--- src/rtl/spi_controller.sv ---
// ----------------------------------------------------------------------------
// spi_controller
//   SPI mode-0 initiator. It sends 16-bit register-write frames, MSB first, to
//   the spi_peripheral register file:
//     [15]   = R/W (1 = write)
//     [14:8] = address
//     [7:0]  = data
//   SCLK is paced at HALF_DIV clk cycles per half-period. This gives the
//   peripheral's 2-flop synchroniser and edge detector enough time to see
//   every edge.
//
// Optional feature: `define SPI_READ_EN adds the CIPO input and the rsp_data
//   output. For read frames (rw = 0), the data byte is captured from the
//   peripheral.
//
// Parameters:
//   HALF_DIV    clk cycles per SCLK half-period (>= 3)
//   GAP_CYCLES  minimum clk cycles nCS stays high between frames (>= 3)
//
// Ports:
//   clk, rst_n  system clock; asynchronous active-low reset
//   req_valid   request present
//   req_ready   controller idle and able to accept a request
//   req_rw      frame bit 15 (1 = write)
//   req_addr    7-bit register address
//   req_data    8-bit write data
//   busy        a frame or the inter-frame gap is in progress (= ~req_ready)
//   done        1-cycle pulse when a frame completes (nCS rises)
//   nCS         chip select, active low
//   SCLK        SPI clock, idle low
//   COPI        serial data to the peripheral
//   CIPO        serial data from the peripheral  (SPI_READ_EN only)
//   rsp_data    captured read byte               (SPI_READ_EN only)
// ----------------------------------------------------------------------------
module spi_controller #(
    parameter int unsigned HALF_DIV   = 4,
    parameter int unsigned GAP_CYCLES = 8
) (
    input  logic       clk,
    input  logic       rst_n,
    input  logic       req_valid,
    output logic       req_ready,
    input  logic       req_rw,
    input  logic [6:0] req_addr,
    input  logic [7:0] req_data,
    output logic       busy,
    output logic       done,
    output logic       nCS,
    output logic       SCLK,
    output logic       COPI
`ifdef SPI_READ_EN
    ,
    input  logic       CIPO,
    output logic [7:0] rsp_data
`endif
);

    localparam int unsigned CNT_MAX = (HALF_DIV > GAP_CYCLES) ? HALF_DIV : GAP_CYCLES;
    localparam int unsigned CNT_W   = $clog2(CNT_MAX) + 1;
    localparam logic [CNT_W-1:0] HALF_LOAD = CNT_W'(HALF_DIV - 1);
    localparam logic [CNT_W-1:0] GAP_LOAD  = CNT_W'(GAP_CYCLES - 1);

    if (HALF_DIV < 3) begin : g_bad_half_div
        $error("spi_controller: HALF_DIV must be >= 3");
    end
    if (GAP_CYCLES < 3) begin : g_bad_gap_cycles
        $error("spi_controller: GAP_CYCLES must be >= 3");
    end

    typedef enum logic [2:0] {
        IDLE,
        LOW,
        HIGH,
        HOLD,
        GAP
    } state_t;

    state_t           state_q, state_d;
    logic [CNT_W-1:0] cnt_q,   cnt_d;
    logic [3:0]       bit_q,   bit_d;
    logic [15:0]      shreg_q, shreg_d;
    logic             ncs_q,   ncs_d;
    logic             sclk_q,  sclk_d;
    logic             done_q,  done_d;

    always_ff @(posedge clk or negedge rst_n) begin
        if (!rst_n) begin
            state_q <= IDLE;
            cnt_q   <= '0;
            bit_q   <= '0;
            shreg_q <= '0;
            ncs_q   <= 1'b1;
            sclk_q  <= 1'b0;
            done_q  <= 1'b0;
        end else begin
            state_q <= state_d;
            cnt_q   <= cnt_d;
            bit_q   <= bit_d;
            shreg_q <= shreg_d;
            ncs_q   <= ncs_d;
            sclk_q  <= sclk_d;
            done_q  <= done_d;
        end
    end

    // The phase counter is reloaded on every state entry and counts down to
    // zero. The last cycle of a phase is therefore the one with cnt_q == 0.
    always_comb begin
        state_d = state_q;
        cnt_d   = cnt_q;
        bit_d   = bit_q;
        shreg_d = shreg_q;
        ncs_d   = ncs_q;
        sclk_d  = sclk_q;
        done_d  = 1'b0;
        unique case (state_q)
            IDLE: begin
                if (req_valid) begin
                    state_d = LOW;
                    cnt_d   = HALF_LOAD;
                    bit_d   = '0;
                    shreg_d = {req_rw, req_addr, req_data};
                    ncs_d   = 1'b0;
                    sclk_d  = 1'b0;
                end
            end
            LOW: begin
                if (cnt_q == '0) begin
                    state_d = HIGH;
                    cnt_d   = HALF_LOAD;
                    sclk_d  = 1'b1;
                end else begin
                    cnt_d = cnt_q - CNT_W'(1);
                end
            end
            HIGH: begin
                if (cnt_q == '0) begin
                    cnt_d  = HALF_LOAD;
                    sclk_d = 1'b0;
                    if (bit_q == 4'd15) begin
                        state_d = HOLD;
                    end else begin
                        state_d = LOW;
                        bit_d   = bit_q + 4'd1;
                        shreg_d = {shreg_q[14:0], 1'b0};
                    end
                end else begin
                    cnt_d = cnt_q - CNT_W'(1);
                end
            end
            HOLD: begin
                if (cnt_q == '0) begin
                    state_d = GAP;
                    cnt_d   = GAP_LOAD;
                    ncs_d   = 1'b1;
                    done_d  = 1'b1;
                end else begin
                    cnt_d = cnt_q - CNT_W'(1);
                end
            end
            GAP: begin
                if (cnt_q == '0) begin
                    state_d = IDLE;
                end else begin
                    cnt_d = cnt_q - CNT_W'(1);
                end
            end
            default: state_d = IDLE;
        endcase
    end

    // COPI is taken directly from the shift-register MSB. It only moves on
    // accept and on the HIGH->LOW transition, so it changes while SCLK is low.
    assign COPI      = shreg_q[15];
    assign nCS       = ncs_q;
    assign SCLK      = sclk_q;
    assign done      = done_q;
    assign req_ready = (state_q == IDLE);
    assign busy      = (state_q != IDLE);

`ifdef SPI_READ_EN
    logic       cipo_meta, cipo_sync;
    logic       is_read_q;
    logic [7:0] rd_shift_q;
    logic [7:0] rsp_q;

    // Frame bits 8..15 (bit_q[3] set) carry data bits 7..0. Each bit is
    // sampled on the last HIGH cycle.
    always_ff @(posedge clk or negedge rst_n) begin
        if (!rst_n) begin
            cipo_meta  <= 1'b0;
            cipo_sync  <= 1'b0;
            is_read_q  <= 1'b0;
            rd_shift_q <= '0;
            rsp_q      <= '0;
        end else begin
            cipo_meta <= CIPO;
            cipo_sync <= cipo_meta;
            if (state_q == IDLE && req_valid) begin
                is_read_q <= ~req_rw;
            end
            if (state_q == HIGH && cnt_q == '0 && bit_q[3]) begin
                rd_shift_q <= {rd_shift_q[6:0], cipo_sync};
            end
            if (state_q == HOLD && cnt_q == '0 && is_read_q) begin
                rsp_q <= rd_shift_q;
            end
        end
    end

    assign rsp_data = rsp_q;
`endif

endmodule

--- config.mk ---
export PLATFORM = ihp-sg13g2
export DESIGN_NAME = spi_controller
export DESIGN_NICKNAME = d
export VERILOG_FILES = /design/src/rtl/spi_controller.sv
export SDC_FILE = /design/constraint.sdc
export NUM_CORES = 1
export LEC_CHECK = 0
export BUFFER_PORTS_ARGS = -buffer_cell sg13g2_buf_2
export CAP_MARGIN = 20
export CELL_PAD_IN_SITES_DETAIL_PLACEMENT = 0
export CELL_PAD_IN_SITES_GLOBAL_PLACEMENT = 1
export CORE_AREA = 24 24 108 111
export DETAILED_ROUTE_END_ITERATION = 10
export DIE_AREA = 0 0 132 135
export HOLD_SLACK_MARGIN = 0.05
export PLACE_DENSITY = 0.83
export SETUP_SLACK_MARGIN = 0.5
export SYNTH_ARGS = -nofsm -noshare
export SYNTH_HDL_FRONTEND = slang
export SYNTH_SLANG_ARGS = --single-unit
--- constraint.sdc ---
create_clock -name clk -period 1.1 [get_ports clk]
set_input_delay 0.22 -clock clk [delete_from_list [all_inputs] [get_ports clk]]
set_output_delay 0.22 -clock clk [all_outputs]
set_load 0.01 [all_outputs]
* Yosys cells after proc, flatten, opt, wreduce, memory -nomap -nowiden *
Cells that the tools add are included.

operators by class
  reductions and logical operators = 13
  muxes and demuxes = 27
  add/subtract/negate cells = 2
  equality and inequality tests = 12

operator list
  kind                 number
  $mux 16              3
  $pmux 16 s2          1
  $mux 4               7
  $pmux 4 s4           1
  $mux 3               5
  $pmux 3 s5           1
  $ne 2x2->1 const B   7
  $pmux 4 s2           1
  $reduce_and 4->1     2
  $eq 3x2->1 const B   2
  $reduce_and 3->1     2
  $reduce_bool 3->1    2
  $mux 1               5
  $reduce_and 5->1     1
  $add 4x1->4 const B  1
  $eq 4x4->1 const B   1
  $logic_not 4->1      1
  $reduce_bool 2->1    2
  $reduce_bool 4->1    1
  $sub 4x1->4 const B  1
  $eq 3x1->1 const B   1
  $eq 3x3->1 const B   1
  $logic_not 3->1      1
  $pmux 1 s3           1
  3 further kinds      3

storage, ports and cells
  logic and storage cells = 61
  register bits = 30

* Logic depth before layout (Yosys ltp) *
  depth after elaboration = 4
  gate-level depth with buffers = 8
  gate-level depth less buffers = 5

* Least setup slack after synthesis *
Ideal clock, no wire load.

  path kind = register to register
  start point = reg cnt_q[0]
  end point = reg shreg_q[15]
  slack = -0.085 ns
  clock period less this slack = 1.185 ns
  cell stages (with the launch flop) = 7
  library setup time = 0.122 ns
  arrival = 1.063 ns
  path through = dfrbpq_1 > or4_1 > nor3_2 > a21o_1 > buf_8 > buf_16 > mux2_1

between the ends
  longest elaborated chain between the ends = 3

RTL lines
  element                            line  source
  start: declaration                 79    logic [CNT_W-1:0] cnt_q, cnt_d;
  start signal: assignment           97    cnt_q <= cnt_d;
  $logic_not 4->1                    137   if (cnt_q == '0) begin
  $ne 2x2->1 (no source line)        n/a
  $reduce_and 4->1 (no source line)  n/a
  end signal: assignment             99    shreg_q <= shreg_d;
  end: declaration                   81    logic [15:0] shreg_q, shreg_d;

No other way between the ends.
A chain may end at the register's enable or synchronous reset.

* Final worst setup path *
  start point = reg cnt_q[3]
  end point = reg shreg_q[13]

Same word-level chain as after synthesis.

==> Flow_metrics.wiki <==
{| class="wikitable"
! Metric !! Value
|-
| Worst min path class || in -> async
|-
| Final critical path time including I/O delays and setup || 1.043 ns
|-
| CTS Root Buffer Type || sg13g2_buf_4
|-
| Portion of synthesized cell area occupied by the leading cell type || 0.5127
|-
| Synth area leader || sg13g2_dfrbpq_1
|-
| Floorplan die area || 17820 um^2
|-
| Area growth from synthesis to layout || 31.20%
|-
| Share of layout cells above drive strength 1 || 0.3955
|-
| Residual antenna-violating net count after detailed routing || 0
|-
| Via Count || 1293
|-
| Most used cells in the layout excluding fill and tap cells || 29 x sg13g2_buf_1, 27 x sg13g2_buf_2, 24 x sg13g2_mux2_1, 21 x sg13g2_dfrbpq_1, 14 x sg13g2_buf_4
|-
| Post-synth cell types || 28
|-
| Iteration count of the initial detailed-routing pass || 4
|-
| Peak per-stage delay on the critical path || 0.23 ns
|-
| Post-Syn Area per Cell || 20.19 um^2
|-
| Period utilization || 0.9485
|-
| Mapped Area || 2867 um^2
|-
| Arrival time worst endpoint || 1.14 ns
|-
| Max-cap violation count || 0
|-
| Capturing element type of the critical path || flip-flop
|-
| Wirelength, routed || 5324 um
|-
| Number of sinks handled by clock tree synthesis || 30
|-
| Area post-placement || 3226 um^2
|-
| Setup repair after global routing missed its margin || true
|-
| Worst Path Buf+Inv || 1
|-
| Number of cells traversed by the worst register-to-register path || 5
|-
| Leak pwr || 230.8 nW
|-
| Global placer's final weighted congestion || 0.5093
|-
| HPWL reported at the end of detailed placement || 3832 um
|-
| Top delay family on crit path || simple AND/OR/NAND/NOR gates
|-
| Insertion delay to the later sink of the worst-skew pair || 0.22 ns
|-
| Overflow after GRT || 0
|-
| Dominant cells by area after synthesis || sg13g2_dfrbpq_1 51%, sg13g2_mux2_1 15%, sg13g2_mux2_2 7.0%
|-
| Max Freq || 958.4 MHz
|-
| Average via count per standard cell || 5.877
|-
| Largest net degree at the start of global routing || 9
|-
| Highest routing layer actually used || Metal4
|-
| Gate Count Post-Synth || 142
|-
| Metal3 Routed Length || 2496 um
|-
| Register clock-pin slew on the reported worst setup and hold paths || 0.04 ns
|-
| Sequential element share of the synthesized area || 0.5127
|-
| Number of top-level pins || 25
|-
| CP Depth || 5
|-
| Post-route cell area || 3761 um^2
|-
| Global routing usage summed across all routing layers || 0.04372
|-
| Critical Path, Cell by Cell || or4_1 > nor3_2 > a21o_2 > buf_8 > mux2_2
|-
| Clock Skews || 0.008116 ns
|-
| Synthesized flop and latch total || 30
|-
| Setup-failing EPs final || 0
|-
| H-tree depth || 3
|-
| Number of hold buffers added after cts || 0
|-
| Startpoint type of the worst setup path || flip-flop
|-
| Residual DRC || 0
|-
| Vias in the first global route || 1432
|-
| Die Ht || 135 um
|-
| Std-Cell Rows || 22
|-
| TritonCTS clock tree || done
|-
| Quantity of I/O buffers inserted on ports || 24
|-
| Routed length on Metal2 || 2784 um
|-
| Hold Vio Cnt, Final || 0
|-
| Violation count after the first detailed-routing iteration || 66
|-
| Commonest non-fill, non-tap cell in the layout || sg13g2_buf_1
|-
| Pins Over Slew Limit || 0
|-
| First-pass GRT wire length || 8625 um
|-
| Tap cell count || 0
|-
| Peak supply drop || 9676 uV
|-
| Post-synth net total || 161
|-
| Total Metal4 wirelength after detailed routing || 44 um
|-
| Worst-path maximum fanout || 8
|-
| Antenna violations before repair || 0
|-
| Run status || completed
|-
| WS Path Type || reg -> reg
|-
| Endpoint required time on the critical path || 1.20 ns
|-
| Highest-delay cell along the critical path || sg13g2_or4_1
|-
| CTS max path bufs || 2
|-
| Detailed-route wire length per cell || 24.20 um
|-
| Post-route worst hold slack || 0.2370 ns
|-
| Core Area || 6985 um^2
|-
| Nets || 234
|-
| Initial core utilization || 0.4104
|-
| Inserted Clock Buffers || 9
|-
| Pwr dens || 1259 nW/um^2
|-
| X dimension of the die || 132 um
|-
| Relative slew margins || 0.9120
|-
| Diodes inserted || 0
|-
| Synth warn || 1
|-
| Pin slew with the least headroom to its limit || 0.2205 ns
|-
| Max-fanout violation count || 0
|}
worst paths after layout:
kind,endpoint,startpoint,slack (ns)
max,shreg_q[13],cnt_q[3],0.06
min,bit_q[0],rst_n,0.24
max reg2reg,shreg_q[13],cnt_q[3],0.06
min reg2reg,bit_q[2],bit_q[2],0.31
max in group asynchronous,shreg_q[8],rst_n,0.56
min in group clk,nCS,req_valid,0.26
area by class of cell:
cell class | count | area, um^2
clock inverter | 2 | 10.89
sequential | 30 | 1486
inverter | 9 | 52.62
clock buffer | 14 | 166.9
multi-input combinational | 97 | 1270
fill | 379 | 3224
timing repair buffer | 68 | 774.7
repair_timing:
item | in CTS | in global routing
pin swaps | 7 | 11
resized for setup | 29 | 12
setup buffers | 13 | 3
setup endpoints to repair | 36 | 36
worst reg2reg max path, stage by stage (launching register included):
cell	delay [ns]
sg13g2_dfrbpq_2	0.18
sg13g2_or4_1	0.23
sg13g2_nor3_2	0.09
sg13g2_a21o_2	0.16
sg13g2_buf_8	0.10
sg13g2_mux2_2	0.17
per-stage QoR:
step | utilization | setup WS [ns] | power [mW] | cells | TNS [ns]
6_report | 0.5384 | 0.05664 | 4.737 | 220 | 0
3_3_place_gp | 0.4618 | 0.006732 | 3.625 | 188 | 0
4_1_cts | 0.5239 | 0.04775 | 4.624 | 217 | 0
3_5_place_dp | 0.4618 | -0.02186 | 3.674 | 188 | -0.1395
2_1_floorplan | - | -0.07462 | 3.362 | 142 | -0.8092
5_1_grt | 0.5384 | 0.01474 | 5.006 | 220 | 0
registers in the layout, summed over array words and instances, names as in the netlist:
signal,cells
SCLK,1
bit_q,4
cnt_q,4
done,1
nCS,1
shreg_q,16
state_q,3
cell usage after synthesis:
cell / count
sg13g2_dfrbpq_1: 30
sg13g2_nor2_1: 10
sg13g2_nor2b_1: 3
sg13g2_a21o_1: 1
sg13g2_a21oi_1: 6
sg13g2_a22oi_1: 5
sg13g2_or2_1: 2
sg13g2_a221oi_1: 1
sg13g2_buf_8: 1
sg13g2_nand4_1: 2
sg13g2_mux2_1: 24
sg13g2_and2_1: 3
sg13g2_o21ai_1: 12
sg13g2_nor4_1: 1
sg13g2_nand2_1: 4
sg13g2_buf_2: 1
sg13g2_or4_1: 1
sg13g2_nor3_1: 3
sg13g2_inv_1: 9
sg13g2_buf_1: 1
sg13g2_mux2_2: 10
sg13g2_or2_2: 1
sg13g2_buf_16: 1
sg13g2_nand2b_2: 1
sg13g2_nand3_1: 4
sg13g2_nor3_2: 2
sg13g2_buf_4: 2
sg13g2_nor2_2: 1
power by group:
part | total (mW) | internal [mW] | switching (mW)
Clock | 0.635 | 0.355 | 0.279
Sequential | 2.32 | 2.15 | 0.171
Combinational | 1.78 | 1.08 | 0.695
layer usage:
metal | up-vias | global-route usage
Metal1 | 680 | -
Metal5 | - | 0
Metal3 | 10 | 0.07108
Metal4 | 0 | 0
Metal2 | 603 | 0.1086
kinds of logic after synthesis:
group	count (synthesis)	synth area share
AND/OR/NAND/NOR	38	0.1234
multiplexers	34	0.2215
AO/OA/AOI/OAI	25	0.08538
buffers and inverters	15	0.05697
flip-flops	30	0.5127
Note: power is estimated with default switching activity, not from simulation.
